$ cat config.mk
export PLATFORM = ihp-sg13g2
export DESIGN_NAME = jtframe_dump_ctrl
export DESIGN_NICKNAME = d
export VERILOG_FILES = /design/src/rtl/jtframe_pkg.sv /design/src/rtl/jtframe_frame_cnt.sv /design/src/rtl/jtframe_dump_ctrl.sv
export SDC_FILE = /design/constraint.sdc
export NUM_CORES = 1
export LEC_CHECK = 0
export BUFFER_PORTS_ARGS = -buffer_cell sg13g2_buf_2
export CORE_MARGIN = 18
export CORE_UTILIZATION = 46
export CTS_CLUSTER_DIAMETER = 150
export DETAILED_ROUTE_END_ITERATION = 8
export GPL_TIMING_DRIVEN = 0
export HOLD_SLACK_MARGIN = 0.05
export PLACE_DENSITY = 0.7
export SYNTH_ARGS = -nofsm -noshare
export SYNTH_HDL_FRONTEND = slang
export SYNTH_HIERARCHICAL = 1
export SYNTH_SLANG_ARGS = --single-unit
$ cat constraint.sdc
create_clock -name clk -period 1.72 [get_ports clk]
set_clock_uncertainty 0.2 [all_clocks]
set_input_delay 0.258 -clock clk [delete_from_list [all_inputs] [get_ports clk]]
set_output_delay 0.258 -clock clk [all_outputs]
set_load 0.05 [all_outputs]
$ cat src/rtl/jtframe_pkg.sv
// Shared definitions for the frame dump controller; sim monitors import the
// state type from here to decode the controller state.
package jtframe_pkg;

   typedef enum logic [1:0] {
      IDLE  = 2'd0,
      ARMED = 2'd1,
      DUMP  = 2'd2,
      DONE  = 2'd3
   } dump_state_e;

   localparam int FW_DEFAULT = 32;
   localparam int LW_DEFAULT = 16;

   function automatic logic state_is_busy(input dump_state_e s);
      return (s == ARMED) || (s == DUMP);
   endfunction

   function automatic logic state_is_dump(input dump_state_e s);
      return (s == DUMP);
   endfunction

endpackage

$ cat src/rtl/jtframe_frame_cnt.sv
// Vertical-sync falling-edge detector and free-running frame counter.
// The counter is held at zero for the whole of a ROM download.
module jtframe_frame_cnt #(
   parameter int FW = 32
) (
   input  logic          clk,
   input  logic          rst_n,
   input  logic          vs,
   input  logic          downloading,
   output logic          tick,
   output logic [FW-1:0] frame_cnt
);

   logic          vs_q;
   logic [FW-1:0] cnt_q;
   logic [FW-1:0] cnt_d;

   assign tick      = vs_q & ~vs;
   assign frame_cnt = cnt_q;

   always_comb begin
      cnt_d = cnt_q;
      if (downloading) begin
         cnt_d = '0;
      end else if (tick) begin
         cnt_d = cnt_q + FW'(1);
      end
   end

   always_ff @(posedge clk) begin
      if (!rst_n) begin
         vs_q  <= 1'b0;
         cnt_q <= '0;
      end else begin
         vs_q  <= vs;
         cnt_q <= cnt_d;
      end
   end

endmodule

$ cat src/rtl/jtframe_dump_ctrl.sv
// Frame-window dump sequencer: waits for a start frame, holds dump_on for a
// configured number of frames, and aborts cleanly when a ROM download begins.
//
// state | meaning
// IDLE  | waiting for arm; configuration writes accepted here only
// ARMED | armed, waiting for a tick at or past the start frame
// DUMP  | dump window open (dump_on high)
// DONE  | window finished; waits for arm to drop before re-arming
module jtframe_dump_ctrl
   import jtframe_pkg::*;
#(
   parameter int FW = 32,
   parameter int LW = 16
) (
   input  logic          clk,
   input  logic          rst_n,
   input  logic          vs,
   input  logic          downloading,
   input  logic          cfg_we,
   input  logic [FW-1:0] cfg_start,
   input  logic [LW-1:0] cfg_len,
   input  logic          cfg_deep,
   input  logic          arm,
   output logic [FW-1:0] frame_cnt,
   output logic          dump_on,
   output logic          dump_deep,
   output logic          dump_start,
   output logic          dump_stop,
   output logic          aborted,
   output logic          busy
);

   dump_state_e   state_q, state_d;
   logic [FW-1:0] start_q, start_d;
   logic [LW-1:0] len_q, len_d;
   logic          deep_q, deep_d;
   logic [LW-1:0] rem_q, rem_d;
   logic          aborted_q, aborted_d;

   logic dump_on_q, dump_on_d;
   logic dump_deep_q, dump_deep_d;
   logic dump_start_q, dump_start_d;
   logic dump_stop_q, dump_stop_d;
   logic busy_q, busy_d;

   logic          tick;
   logic [FW-1:0] frame_cnt_w;

   jtframe_frame_cnt #(
      .FW (FW)
   ) u_frame_cnt (
      .clk         (clk),
      .rst_n       (rst_n),
      .vs          (vs),
      .downloading (downloading),
      .tick        (tick),
      .frame_cnt   (frame_cnt_w)
   );

   always_ff @(posedge clk) begin
      if (!rst_n) begin
         state_q      <= IDLE;
         start_q      <= '0;
         len_q        <= '0;
         deep_q       <= 1'b0;
         rem_q        <= '0;
         aborted_q    <= 1'b0;
         dump_on_q    <= 1'b0;
         dump_deep_q  <= 1'b0;
         dump_start_q <= 1'b0;
         dump_stop_q  <= 1'b0;
         busy_q       <= 1'b0;
      end else begin
         state_q      <= state_d;
         start_q      <= start_d;
         len_q        <= len_d;
         deep_q       <= deep_d;
         rem_q        <= rem_d;
         aborted_q    <= aborted_d;
         dump_on_q    <= dump_on_d;
         dump_deep_q  <= dump_deep_d;
         dump_start_q <= dump_start_d;
         dump_stop_q  <= dump_stop_d;
         busy_q       <= busy_d;
      end
   end

   // Priority in ARMED/DUMP: downloading, then arm low, then the frame tick.
   always_comb begin
      state_d   = state_q;
      start_d   = start_q;
      len_d     = len_q;
      deep_d    = deep_q;
      rem_d     = rem_q;
      aborted_d = aborted_q;
      case (state_q)
         IDLE: begin
            if (cfg_we) begin
               start_d = cfg_start;
               len_d   = cfg_len;
               deep_d  = cfg_deep;
            end
            if (arm && !downloading) begin
               state_d   = ARMED;
               aborted_d = 1'b0;
            end
         end
         ARMED: begin
            if (downloading || !arm) begin
               state_d = IDLE;
            end else if (tick && (frame_cnt_w >= start_q)) begin
               state_d = DUMP;
               rem_d   = len_q;
            end
         end
         DUMP: begin
            if (downloading) begin
               state_d   = IDLE;
               aborted_d = 1'b1;
            end else if (!arm) begin
               state_d = IDLE;
            end else if (tick && (len_q != '0)) begin
               if (rem_q == LW'(1)) begin
                  state_d = DONE;
               end else begin
                  rem_d = rem_q - LW'(1);
               end
            end
         end
         DONE: begin
            if (!arm) begin
               state_d = IDLE;
            end
         end
         default: state_d = IDLE;
      endcase
   end

   always_comb begin
      dump_on_d    = state_is_dump(state_d);
      dump_deep_d  = state_is_dump(state_d) & deep_q;
      dump_start_d = state_is_dump(state_d) & ~state_is_dump(state_q);
      dump_stop_d  = state_is_dump(state_q) & ~state_is_dump(state_d);
      busy_d       = state_is_busy(state_d);
   end

   assign frame_cnt  = frame_cnt_w;
   assign dump_on    = dump_on_q;
   assign dump_deep  = dump_deep_q;
   assign dump_start = dump_start_q;
   assign dump_stop  = dump_stop_q;
   assign aborted    = aborted_q;
   assign busy       = busy_q;

endmodule

==> impl_metrics.ini, run 1 <==
[synthesis]
yosysSeqAreaShare_pct = 48.58
synth_cell_type_count = 36
avgSynthCellArea_sq_um = 15.36
synthesis.instances = 696
ys_seq_elements = 106
yosys_warnings = 4
syn_area_sq_um = 10690

[critical_path]
reg2reg_from = u_frame_cnt/frame_cnt[23]
crit_chain = nor2b_2, or4_1, nor2_1, a21oi_2, or2_1, a221oi_1, buf_4, buf_16, or2_2, buf_16, buf_16, nand3_1, o21ai_1
startpoint = u_frame_cnt/frame_cnt[23]
cp-end-kind = flip-flop
endpoint = rem_q[7]
r2r_cells = 13
r2r_setup_slack_ns = -0.24
path_class = reg2reg
crit_path_max_incr_delay_ns = 0.22
cp.depth = 13
critPathSlowestCell = or4_1
cp-start-kind = flip-flop
path_max_fanout = 8
r2r-end = rem_q[7]
cp_top_family = simple AND/OR/NAND/NOR gates
cpMostUsedCell = buf_16
crit_required_ns = 1.70
arrival_ns = 1.94
worst-path-buf-inv = 4

[routing]
vias = 5639
drt_first_iter_violations = 276
wl_per_cell_um = 22.92
wl_metal4_um = 658
drc_errors = 0
wirelength_metal2_mm = 12.53
dr.pass1.iters = 4
drt-total-wl_mm = 23.64
metal3WireLength_mm = 10.45
avgViaCountPerCell = 5.469
ant_nets = 0

[global_route]
grt_pass1_vias = 5753
grt_overflow_total = 0
grt_max_degree = 17
antenna_found_initial = 0
grt_pass1_wl_mm = 36.93
track_usage_pct = 9.041

[sta]
fmax_mhz = 510.1
setup_tns_ns = -3.500
rsz0062_at_grt = true
tightest_slew_ns = 0.3189
slew_headroom_pct = 87.28
hold_violations = 0
finalSetupViolCount = 21
fin_crit_ns = 1.961
drv_slew = 0
fin_ws_ns = -0.2405
hold_ws_ns = 0.06320
drv_fanout = 1
finalCritPeriodShare_pct = 114.0

[power_and_ir_drop]
swShare_pct = 16.14
p_per_area_nw_per_um2 = 415.6
p_switching_uw = 982.8
p_int_uw = 5104
clockPowerShare_pct = 36.3
cellLeakagePower_uw = 0.6171
share_seq_of_total_power_pct = 56.8
combPwrFrac_pct = 6.8
ir_drop_mv = 15.20

[floorplanning]
start_util_pct = 46.47
nWellTaps = 0
die_area_sq_um = 35510
io_pins = 93
rows = 40
design.core.area_sq_um = 23010
die_x_um = 188.4
fp.dieH_um = 188.4

[layout]
n_fill_cell = 1185
layout_commonest_cell = buf_2
final_nets = 1073
stdcell_area_sq_um = 14650
diodes = 0
final_cell_mix = buf_2, tiehi, nand2_1, nand2b_1
syn2layout_area_growth_pct = 37.02
drive_above_1_share_pct = 18.23

[run_status]
violations = max-fanout violations, negative setup slack
status = complete, but fails checks

[cts]
tritoncts = done
clockRootBuffer = buf_8
clk_pin_slew_worst_paths_ns = 0.03
cts_made_buffers = 17
cts_sinks = 106
h-tree-depth = 4
clk_latency_ns = 0.31
clock_path_buffers = 2

[place]
place_ws_ns = -0.7148
placed_cell_area_sq_um = 12600
gp_congestion = 0.5042
port_buffers = 92
hpwl_mm = 17.61

[run]
maxCapViolCount = 0

[hold_path]
min_path_type = in2reg
[timing repair]
| action | CTS | global route |
|---|---|---|
| endpoints found under the setup margin | 37 | 55 |
| hold endpoints to repair | 55 | 0 |
| pin swaps | 12 | 24 |
| hold buffers | 52 | 0 |
| setup buffers | 9 | 15 |
| resized for setup | 20 | 20 |
[registers in the layout, indices dropped and copies added (netlist names)]
| register | cells |
|---|---|
| start_q | 32 |
| u_frame_cnt/frame_cnt | 32 |
| len_q | 16 |
| rem_q | 16 |
| state_q | 2 |
| aborted | 1 |
| busy | 1 |
| deep_q | 1 |
| dump_deep | 1 |
| dump_on | 1 |
| dump_start | 1 |
| dump_stop | 1 |
| u_frame_cnt/vs_q | 1 |
[area by class of cell]
| cell class | count | area [sq um] | share of cell area, % |
|---|---|---|---|
| inverter | 28 | 152.4 | 1.041 |
| tie | 106 | 769.3 | 5.252 |
| sequential | 106 | 5245 | 35.81 |
| clock buffer | 26 | 814.7 | 5.562 |
| buffer | 37 | 341.1 | 2.329 |
| clock inverter | 6 | 32.66 | 0.2230 |
| timing repair buffer | 200 | 2205 | 15.05 |
| multi-input combinational | 522 | 5088 | 34.73 |
[power by group through the flow]
| stage | registers (uW) | clock network, uW | logic (uW) |
|---|---|---|---|
| floorplan | 3480 | 0 | 205 |
| global placement | 3490 | 0 | 303 |
| detailed placement | 3490 | 0 | 321 |
| CTS | 3460 | 2250 | 396 |
| global route | 3460 | 2340 | 462 |
| finish | 3460 | 2210 | 416 |
[cell families (layout without fill, tap and decap cells)]
group	Yosys count	count (layout)	share of synthesized area [%]
mux	6	6	1.018
xor+xnor	30	30	4.074
compound gates	153	153	13.95
simple gates	333	333	27.70
flops	106	106	48.58
buf+inv	66	297	4.549
other cells	2	106	0.1358
[through the flow]
| stage | std cells | util, % | total power [uW] |
|---|---|---|---|
| after floorplan | 800 | - | 3683 |
| after global placement | 892 | 53.74 | 3790 |
| after detailed placement | 925 | 54.78 | 3809 |
| after CTS | 1018 | 62.98 | 6107 |
| after global routing | 1031 | 63.67 | 6266 |
| final | 1031 | 63.67 | 6088 |
[worst reg2reg max path, stage delays in order (launching register included)]
cell and delay [ns]:
dfrbpq_2 0.21, nor2b_2 0.10, or4_1 0.22, nor2_1 0.09, a21oi_2 0.11, or2_1 0.12, a221oi_1 0.15, buf_4 0.15
buf_16 0.07, or2_2 0.12, buf_16 0.09, buf_16 0.07, nand3_1 0.07, o21ai_1 0.05
[synthesized netlist by cell type]
cell	number	area, sq um
a21oi_1	75	680.4
nand3b_1	1	12.70
o21ai_1	46	417.3
and2_1	18	163.3
buf_8	2	47.17
nand2_1	79	573.4
xnor2_1	12	174.2
buf_4	2	29.03
nor3_2	1	16.33
and3_2	2	25.40
and2_2	1	10.89
nor4_1	6	65.32
xor2_1	18	261.3
or2_2	1	10.89
nand3_1	14	127.0
a21o_1	7	88.91
nand4_1	23	250.4
nor3_1	11	99.79
buf_1	28	203.2
inv_1	28	152.4
nor2_2	1	10.89
or4_1	2	29.03
or3_1	5	63.50
mux2_1	6	108.9
and4_1	3	43.55
dfrbpq_1	106	5193
or2_1	10	90.72
a22oi_1	16	173.6
nand2b_1	80	725.8
buf_2	6	54.43
and3_1	3	38.10
nor2_1	48	348.4
nor4_2	3	65.32
a221oi_1	9	130.6
tiehi	2	14.52
nor2b_1	21	190.5
[worst min path at each step]
| stage | to | slack, ns | cells after the start | start |
|---|---|---|---|---|
| 6_report | u_frame_cnt/frame_cnt[29] | 0.06 | 4 | rst_n |
| 4_1_cts | u_frame_cnt/frame_cnt[29] | 0.05 | 4 | rst_n |
| 5_1_grt | rem_q[4] | 0.07 | 4 | rst_n |
| 3_3_place_gp | dump_deep | 0.07 | 1 | deep_q |
| 2_1_floorplan | dump_deep | 0.06 | 1 | deep_q |
| 3_5_place_dp | dump_deep | 0.08 | 1 | deep_q |
[per-layer routing]
metal,global-route usage (%),vias up,part of all wire [%]
Metal1,-,3000,-
Metal2,23.02,2532,53
Metal3,14.04,107,44
Metal4,0.1629,0,2.8
Metal5,0,-,0
No activity file was read; power rests on OpenSTA's default activity.
==> inputs of run 2 (changes only) <==
- CAP_MARGIN: unset -> 20
- CORE_ASPECT_RATIO: unset -> 0.5
- CTS_BUF_LIST: unset -> sg13g2_buf_16
==> run 2 against run 1 <==
Net effect: the flow still finishes with violations (max-fanout violations, negative setup slack); final cell count shrank 0.97%; non-clock buffer count shrank 8; setup slack lost 0.011 ns; sequential power is essentially flat; via count grew 1.1%; fmax shrank 0.54%; routed wire length grew 0.83%; register-to-register slack is essentially flat; largest power group unchanged; highest routed layer is now Metal5.
==> impl_metrics.ini, run 2 (synthesis gave the netlist of run 1 again) <==
[floorplanning]
design.core.area_sq_um = 22760
start_util_pct = 46.97
die_area_sq_um = 36180
die_x_um = 251.6
rows = 28
fp.dieH_um = 143.8
io_pins = 93
nWellTaps = 0

[sta]
fmax_mhz = 507.3
slew_headroom_pct = 88.46
fin_crit_ns = 1.971
drv_fanout = 1
drv_slew = 0
finalSetupViolCount = 21
hold_violations = 0
setup_tns_ns = -3.722
rsz0062_at_grt = true
finalCritPeriodShare_pct = 114.6
fin_ws_ns = -0.2511
tightest_slew_ns = 0.2893

[routing]
drc_errors = 0
wirelength_metal2_mm = 13.18
wl_metal4_mm = 1.133
dr.pass1.iters = 4
vias = 5699
avgViaCountPerCell = 5.582
wl_per_cell_um = 23.34
metal3WireLength_mm = 9.495
ant_nets = 0
drt_first_iter_violations = 377
drt-total-wl_mm = 23.83

[power_and_ir_drop]
ir_drop_mv = 7.585
p_per_area_nw_per_um2 = 418.7
p_int_uw = 5090
cellLeakagePower_uw = 0.6042
p_switching_uw = 984.6
combPwrFrac_pct = 6.8
power_uw = 6075
clockPowerShare_pct = 36.2
swShare_pct = 16.21
share_seq_of_total_power_pct = 57.0

[critical_path]
crit_path_max_incr_delay_ns = 0.22
path_class = reg2reg
worst-path-buf-inv = 3
r2r_setup_slack_ns = -0.25
cp_top_family = simple AND/OR/NAND/NOR gates
cp-end-kind = flip-flop
crit_required_ns = 1.61
crit_chain = nor2b_2, or4_1, nor2_1, a21oi_2, or2_1, a221oi_1, buf_4, or2_2, buf_16, buf_16, nand3_1, o21ai_1
path_max_fanout = 8
critPathSlowestCell = or4_1
cpMostUsedCell = buf_16
arrival_ns = 1.86
cp-start-kind = flip-flop

[layout]
multiInputGateArea_sq_um = 5073
register_area_sq_um = 5245
final_nets = 1065
instances_no_fill = 1021
post-route-util_pct = 63.75
final_cell_mix = buf_2, tiehi, nand2_1, nand2b_1, dfrbpq_1
drive_above_1_share_pct = 18.02
layout_commonest_cell = buf_2
diodes = 0
syn2layout_area_growth_pct = 35.73
n_fill_cell = 1188

[hold_path]
min_path_type = reg2reg

[place]
hpwl_mm = 18.14
dp_cells = 925
gp_congestion = 0.4673
port_buffers = 92

[global_route]
track_usage_pct = 8.731
grt_max_degree = 17
grt_pass1_wl_mm = 36.69
grt_overflow_total = 0
antenna_found_initial = 0
grt_pass1_vias = 5569

[run]
maxCapViolCount = 0

[cts]
clock_path_buffers = 2
tritoncts = done
clockRootBuffer = buf_16
cts_made_buffers = 17
clk_pin_slew_worst_paths_ns = 0.03
h-tree-depth = 4
cts_sinks = 106
clk_latency_ns = 0.22

[run_status]
status = complete, but fails checks
violations = max-fanout violations, negative setup slack
run 2: changes by cell type in the layout (fill, tap and decap cells not counted), sizes merged:
cell	change
buf	-16
inv	+7
dlygate4sd3	-1
run 2: path summary, 6_finish.rpt:
check | from | to | cells after the start
hold reg to reg | rem_q[4] | rem_q[4] | 2
hold / removal | rem_q[4] | rem_q[4] | 2
setup reg to reg | u_frame_cnt/frame_cnt[23] | rem_q[7] | 12
setup / recovery | u_frame_cnt/frame_cnt[23] | rem_q[7] | 12
run 2: layer usage:
layer	up-vias	part of all wire, %	global-route usage [%]
Metal5	-	0.092	0
Metal4	4	4.8	0.3127
Metal3	203	40	12.76
Metal2	2496	55	23.20
Metal1	2996	-	-
run 2: repair_timing:
action,in CTS,in global routing
setup buffers,9,9
hold buffers,51,0
pin swaps,10,22
setup endpoints to repair,38,44
endpoints found under the hold margin,50,0
gates resized for setup,14,18
gates cloned,0,0
run 2: power groups by stage:
stage / sequential, uW / combinational [uW] / clock (uW)
after floorplan: 3480 / 205 / 0
final: 3460 / 412 / 2200
after global placement: 3490 / 300 / 0
after detailed placement: 3490 / 323 / 0
after global routing: 3470 / 455 / 2320
after CTS: 3460 / 398 / 2230
run 2: final cells by class:
class	count	share of cell area (%)
Sequential cell	106	36.15
Multi-Input combinational cell	522	34.96
Timing Repair Buffer	192	14.41
Clock buffer	17	5.314
Tie cell	106	5.302
Buffer	37	2.301
Inverter	28	1.075
Clock inverter	13	0.4877
run 2: per-stage QoR:
stage	setup WS, ns	hold slack (ns)	cell area [sq um]
after floorplan	-0.04149	0.06213	11530
after global placement	-0.2693	0.08660	12360
after detailed placement	-0.4982	0.08820	12600
after CTS	-0.2866	0.09562	14420
after global routing	-0.4037	0.1189	14510
final	-0.2511	0.1059	14510
run 2: worst reg2reg max path, delay by kind of cell (launching register included):
family                 cells  stage delay, ns
AOI/OAI and AO/OA          3            0.38
buffers and inverters      3            0.33
DFF                        1            0.20
and+or+nand+nor            6            0.74
